===== config.mk =====
export PLATFORM = ihp-sg13g2
export DESIGN_NAME = paddle_ctrl
export DESIGN_NICKNAME = d
export VERILOG_FILES = /design/src/rtl/paddle_ctrl.sv
export SDC_FILE = /design/constraint.sdc
export NUM_CORES = 1
export LEC_CHECK = 0
export ABC_AREA = 1
export BUFFER_PORTS_ARGS = -buffer_cell sg13g2_buf_2
export CORE_UTILIZATION = 58
export CTS_CLUSTER_SIZE = 8
export DETAILED_ROUTE_END_ITERATION = 8
export PLACE_DENSITY = 0.84
export SLEW_MARGIN = 10
export SYNTH_ARGS = -nofsm -noshare
export SYNTH_HDL_FRONTEND = slang
export SYNTH_SLANG_ARGS = --single-unit

===== constraint.sdc =====
create_clock -name game_clk -period 3.2 [get_ports game_clk]
set_clock_uncertainty 0.05 [all_clocks]
set_input_delay 0.48 -clock game_clk [delete_from_list [all_inputs] [get_ports game_clk]]
set_output_delay 0.48 -clock game_clk [all_outputs]
set_load 0.05 [all_outputs]

===== src/rtl/paddle_ctrl.sv =====
// Pong paddle controller: manual up/down with speed ramp, auto ball tracking,
// travel clamped to [Y_MIN,Y_MAX], with freeze and recenter overrides.
module paddle_ctrl #(
  parameter int WIDTH       = 10,
  parameter int POS_X       = 20,
  parameter int POS_Y       = 200,
  parameter int Y_MIN       = 0,
  parameter int Y_MAX       = 280,
  parameter int PADDLE_H    = 200,
  parameter int SPEED_MIN   = 1,
  parameter int SPEED_MAX   = 4,
  parameter int ACCEL_TICKS = 8,
  parameter int AI_SPEED    = 2,
  parameter int DEAD_ZONE   = 4
) (
  input  logic             game_clk,
  input  logic             rst_n,
  input  logic             up,
  input  logic             down,
  input  logic             auto_mode,
  input  logic [WIDTH-1:0] ball_y,
  input  logic             freeze,
  input  logic             recenter,
  output logic [WIDTH-1:0] x,
  output logic [WIDTH-1:0] y,
  output logic             moving,
  output logic             dir_down,
  output logic [3:0]       speed,
  output logic             at_top,
  output logic             at_bottom
);

  localparam int W1    = WIDTH + 1;
  localparam int CNT_W = (ACCEL_TICKS > 2) ? $clog2(ACCEL_TICKS) : 1;

  localparam logic [W1-1:0]    Y_MIN_E  = W1'(Y_MIN);
  localparam logic [W1-1:0]    Y_MAX_E  = W1'(Y_MAX);
  localparam logic [W1-1:0]    HALF_H_E = W1'(PADDLE_H / 2);
  localparam logic [W1-1:0]    DZ_E     = W1'(DEAD_ZONE);
  localparam logic [3:0]       SPD_MIN  = 4'(SPEED_MIN);
  localparam logic [3:0]       SPD_MAX  = 4'(SPEED_MAX);
  localparam logic [3:0]       SPD_AI   = 4'(AI_SPEED);
  localparam logic [CNT_W-1:0] CNT_LAST = CNT_W'(ACCEL_TICKS - 1);

  typedef enum logic [1:0] {
    IDLE = 2'd0,
    UP   = 2'd1,
    DOWN = 2'd2
  } state_t;

  state_t           state_q, state_d;
  logic [WIDTH-1:0] y_q, y_d;
  logic [3:0]       speed_q, speed_d;
  logic [CNT_W-1:0] count_q, count_d;
  logic             dir_down_q, dir_down_d;
  logic             mode_q, mode_d;

  state_t           req;
  logic             fresh;
  logic             hit;
  logic [3:0]       step;
  logic [W1-1:0]    y_ext, step_ext, centre, ball_ext;
  logic [CNT_W-1:0] count_inc;

  always_comb begin
    // NOTE: every signal gets a default first so no path can infer a latch.
    state_d    = state_q;
    y_d        = y_q;
    speed_d    = speed_q;
    count_d    = count_q;
    dir_down_d = dir_down_q;
    mode_d     = mode_q;
    req        = IDLE;
    fresh      = 1'b0;
    hit        = 1'b0;
    step       = SPD_MIN;
    y_ext      = {1'b0, y_q};
    ball_ext   = {1'b0, ball_y};
    centre     = y_ext + HALF_H_E;
    step_ext   = '0;
    count_inc  = count_q + 1'b1;

    if (auto_mode) begin
      if (ball_ext + DZ_E < centre)      req = UP;
      else if (ball_ext > centre + DZ_E) req = DOWN;
    end else begin
      if (up && !down)      req = UP;
      else if (down && !up) req = DOWN;
    end

    if (recenter) begin
      y_d        = WIDTH'(POS_Y);
      state_d    = IDLE;
      speed_d    = SPD_MIN;
      count_d    = '0;
      dir_down_d = 1'b0;
      mode_d     = auto_mode;
    end else if (freeze) begin
      // hold everything, including the remembered mode
    end else if (auto_mode != mode_q) begin
      mode_d  = auto_mode;
      state_d = IDLE;
      speed_d = SPD_MIN;
      count_d = '0;
    end else if (req == IDLE) begin
      state_d = IDLE;
      speed_d = SPD_MIN;
      count_d = '0;
    end else begin
      // Entering motion or reversing always restarts the ramp at SPEED_MIN.
      fresh    = (state_q != req);
      step     = auto_mode ? SPD_AI : (fresh ? SPD_MIN : speed_q);
      step_ext = W1'(step);
      state_d  = req;
      dir_down_d = (req == DOWN);

      if (req == UP) begin
        if (y_ext < Y_MIN_E + step_ext) begin
          hit = 1'b1;
          y_d = WIDTH'(Y_MIN_E);
        end else begin
          y_d = WIDTH'(y_ext - step_ext);
        end
      end else begin
        if (y_ext + step_ext > Y_MAX_E) begin
          hit = 1'b1;
          y_d = WIDTH'(Y_MAX_E);
        end else begin
          y_d = WIDTH'(y_ext + step_ext);
        end
      end

      if (auto_mode || fresh || hit) begin
        speed_d = SPD_MIN;
        count_d = '0;
      end else if (count_inc == CNT_LAST) begin
        count_d = '0;
        speed_d = (speed_q < SPD_MAX) ? speed_q + 4'd1 : SPD_MAX;
      end else begin
        count_d = count_inc;
      end
    end
  end

  // NOTE: sequential state uses non-blocking assignments only.
  always_ff @(posedge game_clk or negedge rst_n) begin
    if (!rst_n) begin
      state_q    <= IDLE;
      y_q        <= WIDTH'(POS_Y);
      speed_q    <= SPD_MIN;
      count_q    <= '0;
      dir_down_q <= 1'b0;
      mode_q     <= 1'b0;
    end else begin
      state_q    <= state_d;
      y_q        <= y_d;
      speed_q    <= speed_d;
      count_q    <= count_d;
      dir_down_q <= dir_down_d;
      mode_q     <= mode_d;
    end
  end

  assign x         = WIDTH'(POS_X);
  assign y         = y_q;
  assign moving    = (state_q != IDLE);
  assign dir_down  = dir_down_q;
  assign speed     = speed_q;
  assign at_top    = (y_q == WIDTH'(Y_MIN));
  assign at_bottom = (y_q == WIDTH'(Y_MAX));

endmodule


==> Word-level counts from Yosys, hierarchy flattened <==
Index checks and enable logic that the tools add are counted.
W data, S select, Z words.
{ "classes": {"n_addsub": 7, "multipliers": 0, "div_mod_pow": 0, "magnitude_cmp": 5, "eq_ne": 9, "shifts": 0, "mux": 45, "bitwise": 0, "n_reduce_logical": 14} }
{ "op_table": {"columns": ["op", "n"], "rows": [
  ["$mux W10", 7],
  ["$mux W4", 9],
  ["$mux W2", 9],
  ["$mux W3", 6],
  ["$mux W1", 14],
  ["$add A10 B3 Y11 const B", 1],
  ["$add A10 B4 Y11", 1],
  ["$add A10 B7 Y11 const B", 1],
  ["$add A11 B3 Y11 const B", 1],
  ["$gt A10 B11 Y1", 1],
  ["$gt A11 B9 Y1 const B", 1],
  ["$lt A11 B11 Y1", 1],
  ["$eq A10 B9 Y1 const B", 1],
  ["$logic_not A10 Y1", 1],
  ["$lt A10 B4 Y1", 1],
  ["$sub A10 B4 Y10", 1],
  ["$reduce_bool A5 Y1", 1],
  ["$add A4 B1 Y4 const B", 1],
  ["$lt A4 B3 Y1 const B", 1],
  ["$ne A2 B2 Y1 const B", 2],
  ["$reduce_and A2 Y1", 2],
  ["$reduce_bool A2 Y1", 2],
  ["$add A3 B1 Y3 const B", 1],
  ["$eq A3 B3 Y1 const B", 1],
  ["other kinds (10)", 13]
]} }
{ "totals": {"reg_bits": 21, "latch_bits": 0, "mem_bits_rw": 0, "rom_bits": 0, "inputBits": 17, "out_inout_bits": 28, "elab_cells": 86, "mem_count": 0} }

==> Longest topological paths before layout <==
Gate-level depths: netlist of the first run.
{ "logic_depth": {"ltp_word": 23, "ltp_mapped": 36, "ltp_nobuf": 36} }

==> Worst setup path before layout of the first run <==
OpenSTA, ideal clock, no wires.
{ "synth_timing": {"path_type": "register to register", "start": "register y_q[4], in the netlist y[4]", "end": "register speed_q[2], in the netlist speed[2]", "arrival_time_ns": 2.680, "path_slack_ns": 0.350, "path_stages_with_launch": 29, "path_buffers": 0, "period_less_slack_ns": 2.850, "path_cell_list": "dfrbpq_1 > inv_1 > nor3_1 > nand2_1 > a21oi_1 > nand2_1 > xor2_1 > a21oi_1 > nand2_1 > nand2_1 > nand2_2 > nand2_2 > nand2_2 > nand2_2 > nor2b_2 > nand4_1 > nand2_2 > nor2b_2 > nor2b_2 > nor3_2 > nand4_1 > nand2_2 > nand2_2 > nand2_2 > nand2_2 > nand3_1 > nand2_2 > nand2_1 > nand2_1"} }
{ "synth_via": {"elab_chain_cells": 23} }
{ "synth_rtl": {"columns": ["element", "line_no", "rtl"], "rows": [
  ["start: declaration", "52", "logic [WIDTH-1:0] y_q, y_d;"],
  ["start signal: assignment", "149", "y_q <= WIDTH'(POS_Y);"],
  ["start signal: assignment", "156", "y_q <= y_d;"],
  ["$add A10 B7 Y11", "79", "centre = y_ext + HALF_H_E;"],
  ["$add A11 B3 Y11", "85", "else if (ball_ext > centre + DZ_E) req = DOWN;"],
  ["$gt A10 B11 Y1", "85", null],
  ["$mux W2", "85", null],
  ["$mux W2", "84", "if (ball_ext + DZ_E < centre) req = UP;"],
  ["$mux W2", "83", "if (auto_mode) begin"],
  ["$ne A2 B2 Y1", "111", "fresh = (state_q != req);"],
  ["$mux W4 (2 in a row)", "112", "step = auto_mode ? SPD_AI : (fresh ? SPD_MIN : speed_q);"],
  ["(+6 left out)", null, null],
  ["$mux W1", "98", "end else if (freeze) begin"],
  ["$mux W1", "91", "if (recenter) begin"],
  ["$logic_or A1 B1 Y1", "133", "if (auto_mode || fresh || hit) begin"],
  ["$mux W4", "133", null],
  ["$mux W4", "105", "end else if (req == IDLE) begin"],
  ["$mux W4", "100", "end else if (auto_mode != mode_q) begin"],
  ["$mux W4", "98", null],
  ["$mux W4", "91", null],
  ["end signal: assignment", "157", "speed_q <= speed_d;"],
  ["end: declaration", "53", "logic [3:0] speed_q, speed_d;"]
]} }
Parallel ways exist; a longest one is shown, timed or not. The select of a mux whose other input is x is not followed.
A chain may end at the register's enable or synchronous reset.

==> Worst setup path after layout of the first run <==
{ "layout_timing": {"start": "register y_q[3], in the netlist y[3]", "end": "register speed_q[1], in the netlist speed[1]"} }
The elaborated chain is that of the path after synthesis.

==> Implementation_results.wiki, run 1 <==
{| class="wikitable"
! Metric !! Value
|-
| Outcome || finished, final reports clean
|-
| CP endpoint kind || flop
|-
| Multi-input combinational cell area || 2448 sq um
|-
| Dpl cells || 385
|-
| Number of hold-slack violations in the final timing report || 0
|-
| Die X || 116.2 microns
|-
| Power per Cell Area || 144.1 nW/um^2
|-
| Number of antenna violations at the first check in global routing || 0
|-
| Overall Global Routing Usage || 7.684%
|-
| Max-capacitance violation count || 0
|-
| Global-route congestion overflow total || 0
|-
| Average detailed-routed wire length per instance || 19.02 microns
|-
| TritonCTS clock tree || built
|-
| Max-slew violation count || 0
|-
| Count of port buffers added during placement || 33
|-
| Vias per inst || 5.689
|-
| Static power due to leakage || 147.0 nW
|-
| Post-route ant nets || 0
|-
| CP max-delay cell || dfrbpq_1
|-
| Global placer's final weighted congestion || 0.4908
|-
| Number of hold buffers added after cts || 0
|-
| Number of fill cells || 362
|-
| Seq. cell area || 981.6 sq um
|-
| Detailed-routed wire length on Metal3 || 3045 microns
|-
| Number of remaining DRC errors || 0
|-
| Row count || 21
|-
| # IOs || 45
|-
| Syn. warnings || 1
|-
| Area share of the largest cell type after synthesis || 25.59%
|-
| Antenna Diode Count || 0
|-
| Die area || 13510 sq um
|-
| Number of DRC violations after detailed-routing iteration 0 || 233
|-
| Count of inserted tapcells || 0
|-
| Relative slew slack || 90.64%
|-
| Startpoint type of the worst setup path || flop
|-
| Sequential element share of the synthesized area || 25.59%
|-
| Fmax achieved || 338.5 MHz
|-
| Largest net degree at the start of global routing || 9
|-
| Maximum net fanout on the critical path || 7
|-
| Design Area, Final || 4307 sq um
|-
| Minimum clock period after layout || 2954 ps
|-
| Wire length after detailed routing || 7531 microns
|-
| Number of search-and-repair iterations in the first detailed-routing pass || 4
|-
| Count of vias placed by the detailed router || 2253
|-
| Critical path data arrival time || 2980 ps
|-
| Layout cell share with drive strength beyond 1 || 19.44%
|-
| Biggest cell delay along the critical path || 240 ps
|-
| Reg clk slew, reported paths || 40 ps
|-
| Post-layout power || 0.0006207 W
|-
| Synth Register Bits || 20
|-
| Height of the chip || 116.2 microns
|-
| Synth-to-layout area growth || 12.51%
|-
| Number of buffers inserted during clock tree synthesis || 5
|-
| Fin cells || 396
|-
| Post-place instance area || 4153 sq um
|-
| Top_reg_cell synth || dfrbpq_1
|-
| Sink Count || 20
|-
| Average footprint of a synthesized cell || 11.23 sq um
|-
| Core Area || 6401 sq um
|-
| First-pass GRT wire length || 12230 microns
|-
| Initial Util || 59.81%
|-
| Leading cell type by number of instances after synthesis || nand2_1
|-
| Root Buffer Master || buf_4
|-
| Slew at the pin closest to its max-slew limit || 234.7 ps
|-
| Number of max-fanout violations in the final report || 0
|-
| Top area cells in the synthesized netlist || dfrbpq_1 26%, nand2_1 14%, xnor2_1 8.0%, o21ai_1 6.6%, inv_1 6.1%
|-
| Depth of the CTS H-tree || 2
|-
| Cell count after synthesis || 341
|-
| Synth top cells by count || 75 x nand2_1, 43 x inv_1, 28 x nor2_1, 28 x o21ai_1, 24 x a21oi_1
|-
| Number of global-route vias before repair || 2128
|-
| Final worst path period share || 92.32%
|-
| Classification of the worst-slack hold path || reg2reg
|-
| Peak ir drop on the vdd network || 2.820 mV
|-
| Unique masters post-synth || 31
|-
| Source-to-sink clock delay at the later pin of the worst-skew pair || 190 ps
|-
| Wire length on Metal2 || 4011 microns
|-
| Netlist Area Pre-Place || 3828 sq um
|-
| Worst reg-to-reg setup slack || 250 ps
|-
| Max clock buf depth || 2
|-
| Layout Nets || 415
|-
| Metal4 wire len || 474 microns
|-
| Data required, critical path || 3220 ps
|-
| Kind of critical path || reg2reg
|-
| Finish-stage setup viols || 0
|-
| Half-perimeter wire length of the detailed placement result || 6293 microns
|-
| Cell accounting for the most synthesized area || dfrbpq_1
|}
cell families after synthesis:
logic type | count (synthesis) | synth area share [%]
other cells | 2 | 0.3792
flops | 20 | 25.59
simple gates | 176 | 39.10
buf+inv | 59 | 10.85
xor+xnor | 25 | 9.479
compound gates | 59 | 14.59
sequential cells by signal, summed over array words and instances (netlist names):
name,cells
state_q,2
y,10
mode_q,1
count_q,3
dir_down,1
speed,3
layout make-up:
type,count,area share [%]
multi-input combinational,260,56.82
sequential,20,22.79
tie,11,1.853
timing repair buffer,54,10.61
inverter,46,6.234
clock buffer,5,1.685
final timing paths:
kind / start / end / depth (start not counted)
worst max-delay path: y[3] / speed[1] / 30
worst min-delay path: dir_down / dir_down / 2
worst max register to register: y[3] / speed[1] / 30
worst min register to register: dir_down / dir_down / 2
max in group asynchronous: rst_n / y[1] / 2
min in group asynchronous: rst_n / y[8] / 1
power breakdown:
group | switching (W) | internal (W)
Combinational | 0.0000981 | 0.0000496
Clock | 0.0000547 | 0.0000574
Sequential | 0.00000693 | 0.000354
critical path: cells and delay by family, from the launching register on:
family | cells | cell delay, ps
buf+inv | 4 | 320
compound gates | 2 | 190
xor+xnor | 1 | 140
flops | 1 | 240
simple gates | 23 | 1900
metrics by stage:
step                util (%)  hold slack, ps  TNS, ps  setup WS (ps)
detailed placement     64.88           240.6        0          53.65
global route           67.29           268.0   -5.719         -5.719
finish                 67.29           256.1        0          245.8
global placement       64.88           241.7        0          95.04
floorplan                  -           226.1        0          350.2
CTS                    66.01           258.9        0          117.5
metal layers:
| layer | GRT usage [%] | up-vias | part of all wire [%] |
|---|---|---|---|
| Metal1 | - | 1208 | - |
| Metal5 | 0 | - | 0 |
| Metal2 | 20.79 | 956 | 53 |
| Metal3 | 11.08 | 89 | 40 |
| Metal4 | 0.2107 | 0 | 6.3 |
timing repair:
item                                    4_1_cts  5_1_grt
setup buffers                                 0        6
gates resized for setup                       0        9
endpoints found under the setup margin        0       14
layout by cell type (no fill, tap or decap), types with 2 or more instances in the layout:
cell type and count:
nand3_1 22, nand2_2 18, a21o_1 2, a21oi_1 22, nor2b_1 4, xnor2_1 21, dfrbpq_1 19, nand2_1 74
nor3_1 4, nor2b_2 3, buf_4 5, inv_1 42, or2_1 2, a22oi_1 3, tiehi 2, o21ai_1 28
buf_1 18, tielo 9, nor2_1 26, nand3b_1 2, buf_2 36, inv_2 3, nor2_2 4, nor3_2 2
xor2_1 4, a21oi_2 4, nand4_1 12
Note: power is estimated with default switching activity, not from simulation.
==> run 2: changes to the inputs <==
MAX_ROUTING_LAYER = Metal4   (was default)
==> run 2 against run 1 <==
  * Core utilization did not move
  * Worst hold slack improved by 3.8 ps
  * Combinational power barely moved
  * Die area did not move
  * Clock power barely moved
  * Register-to-register slack barely moved
  * Design area did not move
  * Critical endpoint unchanged
==> Implementation_results.wiki, run 2 (synthesis results as in run 1) <==
{| class="wikitable"
! Metric !! Value
|-
| Outcome || finished, final reports clean
|-
| Max-capacitance violation count || 0
|-
| Die X || 116.2 microns
|-
| Top layer used by detailed routing || Metal4
|-
| Design Area, Final || 4307 sq um
|-
| Root Buffer Master || buf_4
|-
| Vias per inst || 5.667
|-
| Global-route congestion overflow total || 0
|-
| Count of vias placed by the detailed router || 2244
|-
| Classification of the worst-slack hold path || reg2reg
|-
| First-pass GRT wire length || 12240 microns
|-
| Switch share || 25.76%
|-
| Relative slew slack || 90.94%
|-
| Flip-flop count of the largest register after layout || 10
|-
| Highest-count cells in the layout ignoring fill and taps || 74 x nand2_1, 42 x inv_1, 36 x buf_2
|-
| Height of the chip || 116.2 microns
|-
| Commonest non-fill, non-tap cell in the layout || nand2_1
|-
| Global placer's final weighted congestion || 0.6064
|-
| Detailed-routed wire length on Metal3 || 3025 microns
|-
| Slew at the pin closest to its max-slew limit || 227.1 ps
|-
| Number of search-and-repair iterations in the first detailed-routing pass || 4
|-
| Post-route ant nets || 0
|-
| Row count || 21
|-
| Peak ir drop on the vdd network || 2.820 mV
|-
| Core Area || 6401 sq um
|-
| Largest net degree at the start of global routing || 9
|-
| Number of max-fanout violations in the final report || 0
|-
| Number of global-route vias before repair || 2134
|-
| Number of DRC violations after detailed-routing iteration 0 || 211
|-
| Startpoint of the lowest-slack register-to-register path || y[3]
|-
| Sink Count || 20
|-
| Biggest cell delay along the critical path || 220 ps
|-
| Count of inserted tapcells || 0
|-
| TritonCTS clock tree || built
|-
| Kind of critical path || reg2reg
|-
| Startpoint type of the worst setup path || flop
|-
| Power spent charging and discharging nets || 0.0001600 W
|-
| Max-slew violation count || 0
|-
| Number of hold-slack violations in the final timing report || 0
|-
| Count of port buffers added during placement || 33
|-
| Depth of the CTS H-tree || 2
|-
| Worst setup path start || y[3]
|-
| Max clock buf depth || 2
|-
| Average detailed-routed wire length per instance || 19.09 microns
|-
| Wire length on Metal2 || 4067 microns
|-
| Metal4 wire len || 467 microns
|-
| Clock Power Share || 18.1%
|-
| Reg clk slew, reported paths || 40 ps
|-
| Post-place instance area || 4153 sq um
|-
| Launch instance of the worst min-delay path || dir_down
|-
| Overall Global Routing Usage || 10.73%
|-
| Power per Cell Area || 144.2 nW/um^2
|-
| Static power due to leakage || 147.0 nW
|-
| Comb pwr share || 23.8%
|-
| Layout cell share with drive strength beyond 1 || 19.44%
|-
| Portion of total power attributed to sequential cells || 58.1%
|-
| Fmax achieved || 338.5 MHz
|-
| Number of antenna violations at the first check in global routing || 0
|-
| CP endpoint kind || flop
|-
| Internal power consumption || 0.0004608 W
|-
| Source-to-sink clock delay at the later pin of the worst-skew pair || 190 ps
|-
| Data required, critical path || 3230 ps
|-
| Final hold slack || 259.8 ps
|-
| Setup TNS after final layout || 0 ps
|-
| Final worst path period share || 92.33%
|-
| Most frequent CP cell || nand2_2
|-
| Half-perimeter wire length of the detailed placement result || 6293 microns
|-
| Die area || 13510 sq um
|-
| Synth-to-layout area growth || 12.51%
|-
| # IOs || 45
|-
| Wire length after detailed routing || 7560 microns
|-
| Number of remaining DRC errors || 0
|-
| Maximum net fanout on the critical path || 7
|-
| Layout Nets || 415
|-
| Antenna Diode Count || 0
|-
| Finish-stage setup viols || 0
|-
| Number of buffers inserted during clock tree synthesis || 5
|-
| Critical path data arrival time || 2980 ps
|-
| Initial Util || 59.81%
|-
| Minimum clock period after layout || 2955 ps
|-
| CP max-delay cell || dfrbpq_1
|}
[run 2: critical path, delay by kind of cell (launching register included)]
family	cells	cell delay, ps
simple gates	26	2180
flops	1	220
buf+inv	2	160
xor+xnor	1	130
compound gates	1	80
[run 2: area by class of cell]
type                    count  area [sq um]
tie cells                  11         79.83
clock buffers               5         72.58
fillers                   362          2094
flip-flops and latches     20         981.6
inverters                  46         268.5
multi-input cells         260          2448
repair buffers             54         457.2
[run 2: path summary, 6_finish.rpt]
path                       endpoint  slack (ps)  cells past startpoint
min                        dir_down         260                      2
max reg2reg                speed[1]         250                     30
max                        speed[1]         250                     30
max in group asynchronous      y[1]        2340                      2
min reg2reg                dir_down         260                      2
min in group asynchronous      y[9]         460                      1
[run 2: what timing repair did]
action | 4_1_cts | 5_1_grt
setup endpoints to repair | 0 | 14
hold buffers | 0 | 0
gates resized for setup | 0 | 9
setup buffers | 0 | 6
[run 2: routing by layer]
layer	GRT usage, %	vias to the layer above
Metal5	-	-
Metal4	0.2107	0
Metal3	10.95	74
Metal2	20.97	961
Metal1	-	1209
[run 2: metrics by stage]
step / setup WS, ps / power [W] / cells / util, %
5_1_grt: -5.527 / 0.0006496 / 396 / 67.29
3_3_place_gp: 95.04 / 0.0005054 / 385 / 64.88
6_report: 245.4 / 0.0006209 / 396 / 67.29
3_5_place_dp: 53.65 / 0.0005080 / 385 / 64.88
4_1_cts: 117.5 / 0.0006196 / 390 / 66.01
2_1_floorplan: 350.2 / 0.0004753 / 350 / -
[run 2: power groups by stage]
stage	clock (W)	sequential, W	combinational, W
4_1_cts	0.000115	0.000361	0.000144
6_report	0.000112	0.000361	0.000148
2_1_floorplan	0	0.000368	0.000107
3_5_place_dp	0	0.000365	0.000143
3_3_place_gp	0	0.000364	0.000141
5_1_grt	0.000125	0.000362	0.000163
==> run 3: changes to the inputs <==
==> constraint.sdc (replaced) <==
create_clock -name game_clk -period 3.2 [get_ports game_clk]
set_clock_uncertainty 0.05 [all_clocks]
set_input_delay 0.16 -clock game_clk [delete_from_list [all_inputs] [get_ports game_clk]]
set_output_delay 0.16 -clock game_clk [all_outputs]
set_load 0.05 [all_outputs]
==> run 3 against run 2 <==
  * Worst hold slack lost 200 ps
  * Total power grew 0.36%
  * Flip-flop and latch count is the same
  * Global-route usage grew 0.30 points
  * First-iteration DRC count shrank 43%
==> Implementation_results.wiki, run 3 (synthesis results as in run 1) <==
{| class="wikitable"
! Metric !! Value
|-
| Average detailed-routed wire length per instance || 19.77 microns
|-
| Max clock buf depth || 2
|-
| Synth-to-layout area growth || 12.56%
|-
| Dpl cells || 380
|-
| Biggest cell delay along the critical path || 220 ps
|-
| Classification of the worst-slack hold path || in2reg
|-
| Relative slew slack || 91.26%
|-
| Core Area || 6401 sq um
|-
| # IOs || 45
|-
| Wire length after detailed routing || 7829 microns
|-
| Number of global-route vias before repair || 2173
|-
| Global-route congestion overflow total || 0
|-
| First-pass GRT wire length || 12510 microns
|-
| CP max-delay cell || dfrbpq_2
|-
| Most frequent CP cell || nand2_1
|-
| Fmax achieved || 332.8 MHz
|-
| Layout cell share with drive strength beyond 1 || 19.44%
|-
| Layout Nets || 415
|-
| Row count || 21
|-
| Slew at the pin closest to its max-slew limit || 219.1 ps
|-
| Vias per inst || 5.586
|-
| TritonCTS clock tree || built
|-
| Count of vias placed by the detailed router || 2212
|-
| Power per Cell Area || 144.6 nW/um^2
|-
| Fin cells || 396
|-
| Overall Global Routing Usage || 11.04%
|-
| Number of remaining DRC errors || 0
|-
| Flip-flop count of the largest register after layout || 10
|-
| Peak ir drop on the vdd network || 2.674 mV
|-
| Largest net degree at the start of global routing || 9
|-
| Utilization after layout || 67.32%
|-
| Finish-stage setup viols || 0
|-
| Half-perimeter wire length of the detailed placement result || 6361 microns
|-
| Post-route ant nets || 0
|-
| Static power due to leakage || 147.4 nW
|-
| Commonest non-fill, non-tap cell in the layout || nand2_1
|-
| Setup repair after global routing missed its margin || yes
|-
| Height of the chip || 116.2 microns
|-
| Max-capacitance violation count || 0
|-
| Initial Util || 59.81%
|-
| Global placer's final weighted congestion || 0.5911
|-
| Outcome || finished, final reports clean
|-
| CP endpoint kind || flop
|-
| End of the worst hold path || y[9]
|-
| Antenna Diode Count || 0
|-
| Reg2reg end || y[2]
|-
| Final worst path period share || 93.91%
|-
| Source-to-sink clock delay at the later pin of the worst-skew pair || 190 ps
|-
| Cell depth of the worst flop-to-flop path || 32
|-
| Launch instance of the worst min-delay path || recenter
|-
| Data required, critical path || 3210 ps
|-
| Final hold slack || 58.35 ps
|-
| Number of hold buffers added after cts || 0
|-
| Count of inserted tapcells || 0
|-
| Die X || 116.2 microns
|-
| Depth of the CTS H-tree || 2
|-
| Number of search-and-repair iterations in the first detailed-routing pass || 4
|-
| Post-layout power || 0.0006232 W
|-
| Reg clk slew, reported paths || 40 ps
|-
| Kind of critical path || reg2reg
|-
| Highest-count cells in the layout ignoring fill and taps || 74 x nand2_1, 41 x inv_1, 35 x buf_2
|-
| Count of port buffers added during placement || 33
|-
| Die area || 13510 sq um
|-
| Worst hold path stage count || 2
|-
| Root Buffer Master || buf_4
|-
| Startpoint type of the worst setup path || flop
|-
| Startpoint of the lowest-slack register-to-register path || y[3]
|-
| Number of hold-slack violations in the final timing report || 0
|-
| Maximum net fanout on the critical path || 7
|-
| Number of buffers inserted during clock tree synthesis || 5
|-
| Number of antenna violations at the first check in global routing || 0
|-
| Sink Count || 20
|-
| Worst reg-to-reg setup slack || 190 ps
|-
| Max-slew violation count || 0
|-
| Number of fill cells || 356
|-
| Critical path data arrival time || 3010 ps
|-
| Minimum clock period after layout || 3005 ps
|-
| Number of DRC violations after detailed-routing iteration 0 || 120
|-
| Number of max-fanout violations in the final report || 0
|}
-- run 3: worst max path at each step --
stage	start	to	slack, ps	cells after the start
finish	y[3]	y[2]	190	32
detailed placement	y[3]	y[7]	110	28
floorplan	y[4]	speed[2]	350	28
global placement	y[4]	y[5]	190	28
CTS	y[3]	y[7]	80	28
global route	y[3]	y[1]	-70	30
-- run 3: report_power, final --
| group | internal, W | switching, W |
|---|---|---|
| Clock | 0.0000574 | 0.0000549 |
| Combinational | 0.0000499 | 0.000100 |
| Sequential | 0.000354 | 0.00000667 |
| Total | 0.000461 | 0.000162 |
-- run 3: area by class of cell --
class / instances / area (sq um) / area share, %
multi-input cells: 260 / 2440 / 56.63
tie cells: 11 / 79.83 / 1.853
inverters: 46 / 270.3 / 6.274
repair buffers: 54 / 462.7 / 10.74
flip-flops and latches: 20 / 983.4 / 22.82
clock buffers: 5 / 72.58 / 1.684
-- run 3: what timing repair did --
action / in CTS / in global routing
resized for setup: 0 / 8
hold endpoints to repair: 0 / 0
setup endpoints to repair: 0 / 15
setup buffers: 0 / 11
-- run 3: worst max-delay path, delay by kind of cell, from the launching register on --
kind,cells,cell delay (ps)
AND/OR/NAND/NOR,19,1420
buffers and inverters,6,490
AO/OA/AOI/OAI,5,410
XOR/XNOR,2,250
flip-flops,1,220
-- run 3: layer usage --
| metal | global-route usage (%) | wire [microns] | part of all wire, % | vias up |
|---|---|---|---|---|
| Metal5 | - | 0 | 0 | - |
| Metal4 | 0 | 215 | 2.7 | 0 |
| Metal3 | 11.31 | 3074 | 39 | 45 |
| Metal2 | 21.71 | 4539 | 58 | 955 |
| Metal1 | - | - | - | 1212 |
-- run 3: through the flow --
stage | setup slack (ps) | instance area, sq um | setup TNS, ps
floorplan | 350.2 | 3894 | 0
global placement | 190.4 | 4117 | 0
detailed placement | 112.3 | 4117 | 0
CTS | 75.26 | 4189 | 0
global route | -70.03 | 4309 | -411.7
finish | 194.8 | 4309 | 0
